### config.mk
export PLATFORM = ihp-sg13g2
export DESIGN_NAME = pc_fetch_unit
export DESIGN_NICKNAME = d
export VERILOG_FILES = /design/src/rtl/pc_fetch_unit.sv
export SDC_FILE = /design/constraint.sdc
export NUM_CORES = 1
export LEC_CHECK = 0
export ABC_CLOCK_PERIOD_IN_PS = 4140
export BUFFER_PORTS_ARGS = -buffer_cell sg13g2_buf_4
export CORE_ASPECT_RATIO = 1.1
export CORE_MARGIN = 30
export CORE_UTILIZATION = 45
export CTS_BUF_LIST = sg13g2_buf_4
export CTS_CLUSTER_SIZE = 6
export DETAILED_ROUTE_END_ITERATION = 8
export PLACE_DENSITY = 0.67
export SLEW_MARGIN = 30
export SYNTH_ARGS = -nofsm -noshare
export SYNTH_HDL_FRONTEND = slang
export SYNTH_SLANG_ARGS = --single-unit
### constraint.sdc
create_clock -name iClk -period 4.14 [get_ports iClk]
set_input_delay 0.621 -clock iClk [delete_from_list [all_inputs] [get_ports iClk]]
set_output_delay 0.621 -clock iClk [all_outputs]
set_load 0.005 [all_outputs]
### src/rtl/pc_fetch_unit.sv
`default_nettype none
// +---------------------------------------------------------------------------+
// | pc_fetch_unit: five-state PC sequencer with stall, redirect and trap.     |
// | Rev 1.0                                                                   |
// +---------------------------------------------------------------------------+
module pc_fetch_unit #(
  parameter logic [31:0] RESET_VECTOR = 32'h0000_0000,
  parameter int          CNT_W        = 16
) (
  input  logic             iClk,
  input  logic             iRstN,
  input  logic             iStall,
  input  logic             iPCSrc,
  input  logic             iTargetSel,
  input  logic [31:0]      iImmExt,
  input  logic [31:0]      iJumpReg,
  output logic [31:0]      oPC,
  output logic [31:0]      oPCPlus4,
  output logic             oValid,
  output logic             oRedirect,
  output logic             oMisaligned,
  output logic [CNT_W-1:0] oRedirectCount
);

  typedef enum logic [2:0] {
    S_BOOT   = 3'd0,
    S_RUN    = 3'd1,
    S_HOLD   = 3'd2,
    S_BUBBLE = 3'd3,
    S_TRAP   = 3'd4
  } state_t;

  localparam logic [CNT_W-1:0] c_cnt_one = {{(CNT_W-1){1'b0}}, 1'b1};

  state_t           r_state;
  logic [31:0]      r_pc;
  logic             r_valid;
  logic             r_redirect;
  logic             r_misaligned;
  logic [CNT_W-1:0] r_count;

  logic [31:0]      w_pc_plus4;
  logic [31:0]      w_target;
  logic             w_aligned;
  logic             w_cnt_sat;

  assign w_pc_plus4 = r_pc + 32'd4;
  // Register jumps drop bit 0 so JALR-style targets are halfword-agnostic.
  assign w_target   = iTargetSel ? (iJumpReg & ~32'h1) : (r_pc + iImmExt);
  assign w_aligned  = (w_target[1:0] == 2'b00);
  assign w_cnt_sat  = &r_count;

  always_ff @(posedge iClk or negedge iRstN) begin
    if (!iRstN) begin
      r_state      <= S_BOOT;
      r_pc         <= RESET_VECTOR;
      r_valid      <= 1'b0;
      r_redirect   <= 1'b0;
      r_misaligned <= 1'b0;
      r_count      <= '0;
    end else begin
      r_redirect <= 1'b0;
      case (r_state)
        S_BOOT: begin
          r_state <= S_RUN;
          r_valid <= 1'b1;
        end
        S_RUN: begin
          if (iStall) begin
            r_state <= S_HOLD;
            r_valid <= 1'b0;
          end else if (iPCSrc) begin
            r_valid <= 1'b0;
            if (w_aligned) begin
              r_pc       <= w_target;
              r_redirect <= 1'b1;
              r_state    <= S_BUBBLE;
              if (!w_cnt_sat) r_count <= r_count + c_cnt_one;
            end else begin
              r_misaligned <= 1'b1;
              r_state      <= S_TRAP;
            end
          end else begin
            r_pc    <= w_pc_plus4;
            r_valid <= 1'b1;
          end
        end
        S_HOLD: begin
          // PC is not advanced on exit so the held instruction re-issues.
          if (!iStall) begin
            r_state <= S_RUN;
            r_valid <= 1'b1;
          end else begin
            r_valid <= 1'b0;
          end
        end
        S_BUBBLE: begin
          r_state <= iStall ? S_HOLD : S_RUN;
          r_valid <= !iStall;
        end
        S_TRAP: begin
          r_valid      <= 1'b0;
          r_misaligned <= 1'b1;
        end
        default: begin
          r_state <= S_BOOT;
          r_valid <= 1'b0;
        end
      endcase
    end
  end

  assign oPC            = r_pc;
  assign oPCPlus4       = w_pc_plus4;
  assign oValid         = r_valid;
  assign oRedirect      = r_redirect;
  assign oMisaligned    = r_misaligned;
  assign oRedirectCount = r_count;

endmodule
`default_nettype wire

* Yosys cells after proc, flatten, opt, wreduce, memory -nomap -nowiden *
Index checks and enable logic that the tools add are counted.

operators by class
  $add $sub $neg = 3
  bitwise gates (word level) = 3
  eq/ne operators = 10
  muxes and demuxes = 21
  reduce and logical (&&, ||, !) cells = 9

operators with widths
  operator                 number
  $mux W32                 3
  $add A32 B3 Y32 const B  1
  $add A32 B32 Y32         1
  $add A16 B1 Y16 const B  1
  $reduce_and A16 Y1       1
  $pmux W3 S5              1
  $mux W3                  4
  $mux W1                  10
  $ne A2 B2 Y1 const B     4
  $eq A3 B2 Y1 const B     2
  $reduce_and A3 Y1        2
  $reduce_and A5 Y1        1
  $pmux W1 S4              1
  $reduce_and A4 Y1        1
  $eq A3 B1 Y1 const B     1
  $eq A3 B3 Y1 const B     1
  $logic_not A3 Y1         1
  $ne A3 B3 Y1 const B     1
  $not A1 Y1               3
  $logic_not A2 Y1         1
  $mux W2                  1
  $ne A2 B1 Y1 const B     1
  $pmux W1 S2              1
  $reduce_bool A2 Y1       1
  $logic_not A1 Y1         1

word-level totals
  output and inout bits = 83
  word-level logic and storage cells = 52
  bits in registers = 54
  input bits = 69

* Logic depth before layout (Yosys ltp) *
Gate-level depths: netlist (run 1).

  word-level depth = 7
  depth in mapped cells = 14

* Least setup slack after synthesis (run 1) *
No wires, ideal clock.

  path kind = reg-to-output
  start point = register r_pc[4] (netlist: oPC[4])
  end point = output port oPCPlus4[31]
  data arrival time = 1698 ps
  setup slack = 1821 ps
  cell stages (with the launch flop) = 13
  buffers on the path = 3
  cell sequence = dfrbpq_1 > buf_8 > and3_2 > buf_2 > nand4_1 > buf_4 > nor4_2 > and2_1 > and4_1 > and2_2 > nand2_2 > nor2_2 > xor2_1

on the way
  word-level cells in the longest chain between the ends = 1

ends and longest elaborated chain
  what                      RTL line  text
  start: declaration        36        logic [31:0] r_pc;
  start signal: assignment  75        r_pc <= w_target;
  start signal: assignment  84        r_pc <= w_pc_plus4;
  $add A32 B3 Y32           47        assign w_pc_plus4 = r_pc + 32'd4;
  end: declaration          18        output logic [31:0] oPCPlus4,

Every way passes these cells.

* Final worst setup path (run 1) *
  start point = register r_pc[5] (netlist: oPC[5])
  end point = output port oPCPlus4[31]

The elaborated chain is that of the path after synthesis.

==> insert_results.sql, run 1 <==
INSERT INTO impl_metrics (metric_group, metric, value, unit) VALUES
('yosys', 'synth_comb_area_leader', 'simple AND/OR/NAND/NOR gates', ''),
('floorplan', 'tapCellCount', '0', ''),
('layout', 'finish.cell_count_without_fillers', '876', ''),
('floorplan', 'floorplan.initialDensity', '46.2', '%'),
('yosys', 'synth_largest_area_cell', 'dfrbpq_1', ''),
('yosys', 'seq_area_frac_synth', '28.4', '%'),
('timing', 'rsz0062_at_grt', 'false', ''),
('power_and_ir_drop', 'power.static_leakage', '609', 'nW'),
('timing', 'drv_fanout', '0', ''),
('timing', 'setup-violations-final', '0', ''),
('global_route', 'largest_net_degree_at_the_start_of_global_routing', '9', ''),
('setup_path', 'cp_max_fo', '7', ''),
('power_and_ir_drop', 'power.share.clock', '7.2', '%'),
('run', 'maxCapViolCount', '0', ''),
('timing', 'final_critical_path_setup_slack', '1.24', 'ns'),
('clock_network', 'tritoncts_clock_tree', 'done', ''),
('yosys', 'postSynthNetCount', '799', ''),
('floorplan', 'die_area', '41600', 'µm²'),
('power_and_ir_drop', 'vdd_drop_max', '0.00523', 'V'),
('power_and_ir_drop', 'sw_frac_of_total', '37.0', '%'),
('yosys', 'synthMuxAreaShare', '0.584', '%'),
('floorplan', 'die_w', '197', 'µm'),
('setup_path', 'required', '3.52', 'ns'),
('clock_network', 'cts_setup_buffers', '0', ''),
('layout', 'finalNetCount', '945', ''),
('global_route', 'globalRoute.totalOverflow', '0', ''),
('power_and_ir_drop', 'internal_power', '1.77', 'mW'),
('place', 'placed_cell_area', '11200', 'µm²'),
('yosys', 'number_of_standard_cells_after_synthesis', '730', ''),
('clock_network', 'post_cts_hold_buffer_count', '0', ''),
('yosys', 'ys.flop_type', 'dfrbpq_1', ''),
('power_and_ir_drop', 'power.net_switching', '1.04', 'mW'),
('place', 'dp_slack', '1.34', 'ns'),
('layout', 'post-route-cell-area', '11400', 'µm²'),
('route', 'route.final.wire_length', '24700', 'µm'),
('clock_network', 'clock_tree.htree_level_count', '3', ''),
('clock_network', 'clock_path_buffers', '2', ''),
('global_route', 'grt_first_pass_wirelength', '37200', 'µm'),
('setup_path', 'startpoint_type', 'register', ''),
('yosys', 'synthXorXnorAreaFrac', '15.3', '%'),
('yosys', 'yosysTopAreaCellShare', '28.4', '%'),
('route', 'drt_first_iter_violations', '353', ''),
('setup_path', 'worstReg2RegStart', 'oPC[13]$_DFFE_PN0P_', ''),
('timing', 'totalNegativeSetupSlack', '0', 'ns'),
('clock_network', 'clk-insertion-delay-late', '0.24', 'ns'),
('outcome', 'outcome', 'complete, no violations', ''),
('place', 'placement.io_buffers', '150', ''),
('setup_path', 'worst-setup-path-type', 'reg2out', ''),
('power_and_ir_drop', 'power_density', '246', 'nW/µm²'),
('yosys', 'syn-cell-area', '9320', 'µm²'),
('power_and_ir_drop', 'seq_power_share', '38.4', '%'),
('route', 'routed-via-count', '5414', ''),
('place', 'numPlacedInstances', '865', ''),
('timing', 'timing.clock.skew', '0.0133', 'ns'),
('global_route', 'number_of_antenna_violations_at_the_first_check_in_global_routing', '0', ''),
('timing', 'finalCritPeriodShare', '70.0', '%'),
('setup_path', 'r2r_end', 'oPC[30]$_DFFE_PN0P_', ''),
('timing', 'tightestPinTransition', '0.401', 'ns'),
('layout', 'syn_to_layout_area_delta', '22.1', '%'),
('yosys', 'ys_types', '38', ''),
('setup_path', 'timing.critical_path.to_type', 'output port', ''),
('floorplan', 'ios', '152', ''),
('layout', 'layout-drive-gt1-share', '20.0', '%'),
('place', 'hpwl', '21000', 'µm'),
('route', 'antenna_violating_nets_post_route', '0', ''),
('clock_network', 'cts-root-buf', 'buf_4', ''),
('layout', 'layout.cells.most_common', 'buf_4', ''),
('timing', 'drv_slew', '0', ''),
('timing', 'worst_slew_margin_rel', '84.0', '%'),
('yosys', 'post_synth_and_or_nand_nor_area_fraction', '25.2', '%'),
('setup_path', 'arrival', '2.28', 'ns');
==> critical path, cell delays in order, from the launching register on <==
cell	delay (ns)
dfrbpq_1	0.26
and3_1	0.19
nand4_1	0.22
nor4_2	0.31
and2_1	0.20
and4_1	0.22
and2_2	0.15
nand2_2	0.11
nor2_2	0.12
xor2_1	0.15
buf_4	0.12
==> Yosys cell counts (all sizes together) (5+ instances only) <==
master / n
and2: 19
nor2: 54
nand4: 11
nand3: 22
xor2: 26
a21o: 13
a221oi: 12
inv: 41
a22oi: 26
a21oi: 50
nor2b: 6
xnor2: 72
and3: 8
or2: 13
nand2b: 16
o21ai: 100
nor3: 20
dfrbpq: 54
nor4: 5
buf: 65
nand2: 82
==> cell families (layout without fill, tap and decap cells) <==
kind of cell / count (synthesis) / in the layout
compound gates: 201 / 201
xor+xnor: 98 / 98
simple gates: 268 / 268
mux: 3 / 3
buf+inv: 106 / 252
flops: 54 / 54
==> metrics by stage <==
step,power (mW),hold slack [ns],util (%)
2_1_floorplan,2.02,0.259,-
3_3_place_gp,2.59,0.272,55.7
3_5_place_dp,2.62,0.281,55.7
4_1_cts,2.83,0.297,56.4
5_1_grt,3.00,0.316,56.4
6_report,2.80,0.299,56.4
==> flip-flops by register name, summed over array words and instances, names as in the netlist <==
register        count
oPC                32
oRedirectCount     16
r_state             3
oMisaligned         1
oRedirect           1
oValid              1
==> cell type report <==
| type | instances | area (µm²) |
|---|---|---|
| repair buffers | 200 | 2540 |
| multi-input cells | 570 | 5820 |
| fillers | 1186 | 8790 |
| inverters | 41 | 227 |
| clock buffers | 9 | 131 |
| flip-flops and latches | 54 | 2650 |
| clock inverters | 2 | 10.9 |
==> worst min-delay path by stage <==
stage	slack [ns]	to	start	cells past startpoint
after floorplan	0.26	r_state[0]$_DFFE_PN0P_	r_state[2]$_DFFE_PN0P_	1
after global placement	0.27	oValid$_DFF_PN0_	r_state[2]$_DFFE_PN0P_	1
after detailed placement	0.28	oValid$_DFF_PN0_	r_state[2]$_DFFE_PN0P_	1
after CTS	0.30	oValid$_DFF_PN0_	r_state[2]$_DFFE_PN0P_	1
after global routing	0.32	oValid$_DFF_PN0_	r_state[2]$_DFFE_PN0P_	1
final	0.30	oValid$_DFF_PN0_	r_state[2]$_DFFE_PN0P_	1
==> metal layers <==
| layer | routed length, µm | track usage [%] | up-vias |
|---|---|---|---|
| Metal1 | - | - | 2805 |
| Metal2 | 13300 | 20.0 | 2478 |
| Metal3 | 10600 | 12.1 | 131 |
| Metal4 | 770 | 0.0633 | 0 |
| Metal5 | 0 | 0 | - |
==> power groups by stage <==
stage               registers [mW]  logic, mW  clock network, mW
finish                        1.08       1.52              0.202
global route                  1.10       1.68              0.224
CTS                           1.08       1.54              0.207
detailed placement            1.09       1.53                  0
global placement              1.08       1.51                  0
floorplan                     1.00       1.02                  0
No activity file was read; power rests on OpenSTA's default activity.
==> run 2, diff against run 1 <==
--- a/config.mk
+++ b/config.mk
@@ -5,7 +5,7 @@
 export SDC_FILE = /design/constraint.sdc
 export NUM_CORES = 1
 export LEC_CHECK = 0
-export ABC_CLOCK_PERIOD_IN_PS = 4140
+export ABC_CLOCK_PERIOD_IN_PS = 2800
 export BUFFER_PORTS_ARGS = -buffer_cell sg13g2_buf_4
 export CORE_ASPECT_RATIO = 1.1
 export CORE_MARGIN = 30
==> constraint.sdc (replaced) <==
create_clock -name iClk -period 2.8 [get_ports iClk]
set_input_delay 0.42 -clock iClk [delete_from_list [all_inputs] [get_ports iClk]]
set_output_delay 0.42 -clock iClk [all_outputs]
set_load 0.005 [all_outputs]
==> run 2 against run 1 <==
Combinational power is 48% higher. Non-clock buffer count is 5 higher. Cell area is 0.35% higher. Core utilization is 0.20 points higher. Critical path type unchanged. First-iteration DRC count is 6.2% lower. Final cell count is 0.57% higher. Worst hold slack worse by 0.0024 ns.
==> insert_results.sql, run 2 (synthesis gave the netlist of run 1 again) <==
INSERT INTO impl_metrics (metric_group, metric, value, unit) VALUES
('layout', 'largest_register_ff_count', '32', ''),
('route', 'metal3_wire_length', '10800', 'µm'),
('route', 'vias_per_cell', '6.21', ''),
('route', 'firstDrtPassIters', '5', ''),
('power_and_ir_drop', 'power.static_leakage', '609', 'nW'),
('place', 'hpwl', '21100', 'µm'),
('floorplan', 'ios', '152', ''),
('global_route', 'largest_net_degree_at_the_start_of_global_routing', '9', ''),
('worst_hold_path', 'hold_path_end', 'oValid$_DFF_PN0_', ''),
('layout', 'filler_cell_count', '1198', ''),
('route', 'metal4_wirelength', '684', 'µm'),
('route', 'drc', '0', ''),
('clock_network', 'tritoncts_clock_tree', 'done', ''),
('clock_network', 'clk-insertion-delay-late', '0.25', 'ns'),
('timing', 'timing.clock.skew', '0.0107', 'ns'),
('power_and_ir_drop', 'vdd_drop_max', '0.00581', 'V'),
('layout', 'finalCoreUtilization', '56.6', '%'),
('clock_network', 'cts_made_buffers', '9', ''),
('setup_path', 'r2r.worst_path.cells', '12', ''),
('worst_hold_path', 'hold_class', 'reg2reg', ''),
('setup_path', 'timing.critical_path.to_type', 'output port', ''),
('timing', 'worst_slew_margin_rel', '85.0', '%'),
('timing', 'finalCritPeriodShare', '92.3', '%'),
('global_route', 'first_global_vias', '5405', ''),
('setup_path', 'startpoint_type', 'register', ''),
('route', 'route.final.wire_length', '25100', 'µm'),
('power_and_ir_drop', 'seq_power_share', '38.5', '%'),
('setup_path', 'r2r_end', 'oPC[29]$_DFFE_PN0P_', ''),
('outcome', 'outcome', 'complete, no violations', ''),
('route', 'routed-via-count', '5470', ''),
('worst_hold_path', 'min-delay-start', 'r_state[2]$_DFFE_PN0P_', ''),
('timing', 'totalNegativeSetupSlack', '0', 'ns'),
('power_and_ir_drop', 'sw_frac_of_total', '37.0', '%'),
('power_and_ir_drop', 'power_density', '364', 'nW/µm²'),
('floorplan', 'row_count', '39', ''),
('power_and_ir_drop', 'internal_power', '2.62', 'mW'),
('timing', 'final_critical_path_setup_slack', '0.217', 'ns'),
('setup_path', 'cp_max_fo', '8', ''),
('setup_path', 'worstReg2RegStart', 'oPC[14]$_DFFE_PN0P_', ''),
('timing', 'hold_violations', '0', ''),
('floorplan', 'die_area', '41600', 'µm²'),
('clock_network', 'clock_path_buffers', '2', ''),
('route', 'drt_first_iter_violations', '331', ''),
('floorplan', 'design.core.area', '20200', 'µm²'),
('setup_path', 'arrival', '2.16', 'ns'),
('clock_network', 'worst_setup_hold_path_clk_slew', '0.06', 'ns'),
('timing', 'final_period_minus_worst_setup_slack', '2.58', 'ns'),
('setup_path', 'required', '2.38', 'ns'),
('route', 'routed_wire_length_per_instance', '28.4', 'µm'),
('setup_path', 'worst-setup-path-type', 'reg2out', ''),
('global_route', 'globalRoute.totalOverflow', '0', ''),
('global_route', 'number_of_antenna_violations_at_the_first_check_in_global_routing', '0', ''),
('place', 'placement.io_buffers', '150', ''),
('power_and_ir_drop', 'power_frac_comb', '54.2', '%'),
('layout', 'layout-drive-gt1-share', '20.1', '%'),
('floorplan', 'die_w', '197', 'µm'),
('floorplan', 'tapCellCount', '0', ''),
('route', 'route.layer.metal2.wl', '13600', 'µm'),
('setup_path', 'reg2reg_setup_slack', '0.59', 'ns'),
('route', 'antenna_violating_nets_post_route', '0', ''),
('clock_network', 'post_cts_hold_buffer_count', '0', ''),
('clock_network', 'cts-root-buf', 'buf_4', ''),
('layout', 'leading_cell_types_in_the_layout_fill_and_taps_excluded', 'buf_4, o21ai_1, nand2_1', ''),
('place', 'dp_slack', '0.375', 'ns'),
('global_route', 'aggregate_global_route_resource_usage', '7.91', '%'),
('run', 'maxCapViolCount', '0', ''),
('timing', 'drv_fanout', '0', ''),
('timing', 'setup-violations-final', '0', ''),
('layout', 'finalNetCount', '950', ''),
('power_and_ir_drop', 'power.net_switching', '1.54', 'mW'),
('layout', 'layout.cells.most_common', 'buf_4', ''),
('timing', 'tightestPinTransition', '0.376', 'ns'),
('floorplan', 'fp.dieH', '211', 'µm'),
('global_route', 'grt_first_pass_wirelength', '37700', 'µm'),
('floorplan', 'floorplan.initialDensity', '46.2', '%'),
('place', 'gp_routability_congestion', '0.554', ''),
('worst_hold_path', 'timing.hold.worst_path_depth', '1', ''),
('timing', 'drv_slew', '0', ''),
('timing', 'max_clock_freq', '387', 'MHz'),
('clock_network', 'cts.sinks', '54', ''),
('timing', 'rsz0062_at_grt', 'false', ''),
('clock_network', 'clock_tree.htree_level_count', '3', ''),
('layout', 'syn_to_layout_area_delta', '22.5', '%'),
('layout', 'diodes', '0', ''),
('power_and_ir_drop', 'power.share.clock', '7.3', '%');
==> run 2: cell types whose count changed in the layout (fill, tap and decap cells not counted) <==
cell	delta
buf_1	+4
and2_1	-1
and2_2	+1
buf_2	+1
==> run 2: how the worst max path moves through the flow <==
stage | from | to | slack (ns) | cells after the start
2_1_floorplan | oPC[4]$_DFFE_PN0P_ | oPCPlus4[31] | 0.68 | 12
3_3_place_gp | iImmExt[0] | oPC[29]$_DFFE_PN0P_ | 0.37 | 13
3_5_place_dp | iImmExt[0] | oPC[31]$_DFFE_PN0P_ | 0.37 | 12
4_1_cts | oPC[5]$_DFFE_PN0P_ | oPCPlus4[31] | 0.1 | 10
5_1_grt | oPC[13]$_DFFE_PN0P_ | oPCPlus4[31] | 0.03 | 11
6_report | oPC[5]$_DFFE_PN0P_ | oPCPlus4[27] | 0.22 | 8
==> run 2: repair_timing <==
item	in CTS	in global routing
endpoints found under the setup margin	0	1
gates resized for setup	0	2
setup buffers	0	2
==> run 2: cell type report <==
class / count / area [µm²] / area share (%)
Inverter: 41 / 227 / 1.99
Clock buffer: 9 / 131 / 1.14
Sequential cell: 54 / 2650 / 23.2
Clock inverter: 2 / 10.9 / 0.0954
Multi-Input combinational cell: 570 / 5820 / 51.0
Timing Repair Buffer: 205 / 2580 / 22.6
==> run 2: worst max-delay path, cell delays in order (launching register included) <==
cell and delay, ns:
dfrbpq_1 0.27, and3_1 0.19, nand4_1 0.22, buf_1 0.22
nor4_1 0.31, and4_1 0.27, and3_1 0.20, xnor2_1 0.12
buf_4 0.12
==> run 2: routing by layer <==
layer   track usage, %  vias up  part of all wire (%)
Metal3            12.0      149                    43
Metal5               0        -                     0
Metal4          0.0422        0                   2.7
Metal2            20.5     2515                    54
Metal1               -     2806                     -
==> run 2: metrics by stage <==
stage	cell area, µm²	instances	hold slack (ns)	power, mW
after floorplan	9320	730	0.259	2.99
after global placement	11300	868	0.272	3.83
after detailed placement	11300	868	0.283	3.87
after CTS	11400	879	0.290	4.18
after global routing	11400	881	0.310	4.45
final	11400	881	0.296	4.16
==> run 2: power groups by stage <==
stage / logic, mW / registers, mW / clock network (mW)
3_5_place_dp: 2.26 / 1.62 / 0
2_1_floorplan: 1.51 / 1.48 / 0
3_3_place_gp: 2.22 / 1.61 / 0
5_1_grt: 2.48 / 1.63 / 0.341
6_report: 2.25 / 1.60 / 0.304
4_1_cts: 2.27 / 1.60 / 0.312
==> run 3, diff against run 2 <==
--- a/config.mk
+++ b/config.mk
@@ -13,7 +13,7 @@
 export CTS_BUF_LIST = sg13g2_buf_4
 export CTS_CLUSTER_SIZE = 6
 export DETAILED_ROUTE_END_ITERATION = 8
-export PLACE_DENSITY = 0.67
+export PLACE_DENSITY = 0.76
 export SLEW_MARGIN = 30
 export SYNTH_ARGS = -nofsm -noshare
 export SYNTH_HDL_FRONTEND = slang
==> run 3 against run 2 <==
First-iteration DRC count rose by 66%. Clock-buffer cell count did not move. Register-to-register slack got worse by 0.10 ns. Critical path depth rose by 2. Sequential power barely moved. Sequential cell count did not move. Setup slack got worse by 0.027 ns. Worst hold slack improved by 0.0024 ns. Global-route usage rose by 0.17 points. Largest power group unchanged.
==> insert_results.sql, run 3 (synthesis gave the netlist of run 1 again) <==
INSERT INTO impl_metrics (metric_group, metric, value, unit) VALUES
('outcome', 'outcome', 'complete, no violations', ''),
('layout', 'leading_cell_types_in_the_layout_fill_and_taps_excluded', 'buf_4, o21ai_1, nand2_1', ''),
('timing', 'totalNegativeSetupSlack', '0', 'ns'),
('power_and_ir_drop', 'power.static_leakage', '615', 'nW'),
('worst_hold_path', 'hold_class', 'reg2reg', ''),
('timing', 'final_period_minus_worst_setup_slack', '2.61', 'ns'),
('layout', 'finalNetCount', '953', ''),
('timing', 'timing.clock.skew', '0.00622', 'ns'),
('timing', 'worst_slew_margin_rel', '83.8', '%'),
('setup_path', 'required', '2.38', 'ns'),
('floorplan', 'ios', '152', ''),
('setup_path', 'count_of_buffering_cells_on_the_critical_path_with_inverters_included', '1', ''),
('place', 'gp_routability_congestion', '0.558', ''),
('clock_network', 'cts-root-buf', 'buf_4', ''),
('worst_hold_path', 'timing.hold.worst_path_depth', '1', ''),
('floorplan', 'die_area', '41600', 'µm²'),
('place', 'hpwl', '21400', 'µm'),
('timing', 'setup-violations-final', '0', ''),
('setup_path', 'arrival', '2.19', 'ns'),
('floorplan', 'design.core.area', '20200', 'µm²'),
('clock_network', 'clock_tree.htree_level_count', '3', ''),
('clock_network', 'post_cts_hold_buffer_count', '0', ''),
('floorplan', 'die_w', '197', 'µm'),
('power_and_ir_drop', 'power_density', '365', 'nW/µm²'),
('timing', 'hold_violations', '0', ''),
('clock_network', 'cts.sinks', '54', ''),
('setup_path', 'cp_cell_sequence', 'and3_2 -> nand4_1 -> nor4_2 -> and2_1 -> and4_1 -> and2_2 -> nand2_2 -> nor2_2 -> xor2_1 -> buf_4', ''),
('route', 'drt_first_iter_violations', '549', ''),
('global_route', 'number_of_antenna_violations_at_the_first_check_in_global_routing', '0', ''),
('route', 'firstDrtPassIters', '4', ''),
('power_and_ir_drop', 'vdd_drop_max', '0.00702', 'V'),
('timing', 'drv_fanout', '0', ''),
('floorplan', 'floorplan.initialDensity', '46.2', '%'),
('timing', 'rsz0062_at_grt', 'false', ''),
('timing', 'finalCritPeriodShare', '93.2', '%'),
('setup_path', 'crit_family', 'simple AND/OR/NAND/NOR gates', ''),
('setup_path', 'r2r_end', 'oPC[29]$_DFFE_PN0P_', ''),
('place', 'placement.io_buffers', '150', ''),
('setup_path', 'cpMaxStageDelayCell', 'dfrbpq_1', ''),
('floorplan', 'row_count', '39', ''),
('layout', 'largest_register_ff_count', '32', ''),
('global_route', 'grt_first_pass_wirelength', '38700', 'µm'),
('route', 'drc', '0', ''),
('layout', 'layout.cells.most_common', 'buf_4', ''),
('worst_hold_path', 'min-delay-start', 'r_state[2]$_DFFE_PN0P_', ''),
('clock_network', 'tritoncts_clock_tree', 'done', ''),
('setup_path', 'worst-setup-path-type', 'reg2out', ''),
('floorplan', 'tapCellCount', '0', ''),
('global_route', 'aggregate_global_route_resource_usage', '8.09', '%'),
('layout', 'layout-drive-gt1-share', '19.8', '%'),
('route', 'route.final.wire_length', '25700', 'µm'),
('layout', 'syn_to_layout_area_delta', '22.7', '%'),
('worst_hold_path', 'hold_path_end', 'oValid$_DFF_PN0_', ''),
('route', 'routed_wire_length_per_instance', '29.0', 'µm'),
('route', 'vias_per_cell', '6.36', ''),
('setup_path', 'r2r.worst_path.cells', '13', ''),
('timing', 'drv_slew', '0', ''),
('clock_network', 'cts_made_buffers', '9', ''),
('setup_path', 'crit_path_max_incr_delay', '0.25', 'ns'),
('global_route', 'largest_net_degree_at_the_start_of_global_routing', '9', ''),
('clock_network', 'worst_setup_hold_path_clk_slew', '0.05', 'ns'),
('run', 'maxCapViolCount', '0', ''),
('route', 'antenna_violating_nets_post_route', '0', ''),
('layout', 'filler_cell_count', '1155', ''),
('power_and_ir_drop', 'report.power.total', '4.18', 'mW'),
('floorplan', 'fp.dieH', '211', 'µm'),
('global_route', 'globalRoute.totalOverflow', '0', ''),
('setup_path', 'startpoint_type', 'register', ''),
('route', 'routed-via-count', '5626', ''),
('setup_path', 'timing.critical_path.to_type', 'output port', ''),
('timing', 'max_clock_freq', '383', 'MHz'),
('clock_network', 'clk-insertion-delay-late', '0.24', 'ns'),
('global_route', 'first_global_vias', '5488', ''),
('clock_network', 'clock_path_buffers', '2', ''),
('setup_path', 'worstReg2RegStart', 'oPC[15]$_DFFE_PN0P_', ''),
('setup_path', 'cp_max_fo', '7', ''),
('setup_path', 'reg2reg_setup_slack', '0.49', 'ns'),
('timing', 'tightestPinTransition', '0.407', 'ns'),
('layout', 'diodes', '0', '');
==> run 3: worst max-delay path by stage <==
stage	slack, ns	from	to	depth (start not counted)
final	0.19	oPC[3]$_DFFE_PN0P_	oPCPlus4[31]	10
after global routing	0.0008	oPC[3]$_DFFE_PN0P_	oPCPlus4[31]	10
after CTS	0.07	oPC[3]$_DFFE_PN0P_	oPCPlus4[31]	10
after detailed placement	0.32	iImmExt[0]	oPC[29]$_DFFE_PN0P_	13
after global placement	0.37	iImmExt[0]	oPC[31]$_DFFE_PN0P_	12
after floorplan	0.68	oPC[4]$_DFFE_PN0P_	oPCPlus4[31]	12
==> run 3: layer usage <==
metal	global-route usage [%]	up-vias	routed length, µm
Metal5	0	-	37
Metal4	0.549	8	1400
Metal3	11.7	222	10500
Metal2	21.1	2580	13700
Metal1	-	2816	-
==> run 3: metrics by stage <==
stage | area (µm²) | worst slack [ns] | hold WS, ns | cells | util [%]
global route | 11400 | 0.000753 | 0.326 | 884 | 56.7
CTS | 11400 | 0.0750 | 0.297 | 881 | 56.6
detailed placement | 11300 | 0.324 | 0.291 | 870 | 55.9
finish | 11400 | 0.190 | 0.299 | 884 | 56.7
floorplan | 9320 | 0.682 | 0.259 | 730 | -
global placement | 11300 | 0.372 | 0.273 | 870 | 55.9
==> run 3: what timing repair did <==
item	CTS	global route
resized for setup	0	0
setup endpoints to repair	0	1
setup buffers	0	3
==> run 3: where the power goes <==
| part | switching, mW | total (mW) | internal, mW |
|---|---|---|---|
| logic | 1.14 | 2.27 | 1.13 |
| clock network | 0.177 | 0.299 | 0.121 |
| registers | 0.245 | 1.61 | 1.36 |
==> run 3: final cells by class <==
class / count / area (µm²) / share of cell area (%)
inverter: 41 / 227 / 1.98
multi-input combinational: 570 / 5820 / 50.9
sequential: 54 / 2650 / 23.1
clock buffer: 9 / 131 / 1.14
clock inverter: 2 / 10.9 / 0.0952
timing repair buffer: 208 / 2600 / 22.7
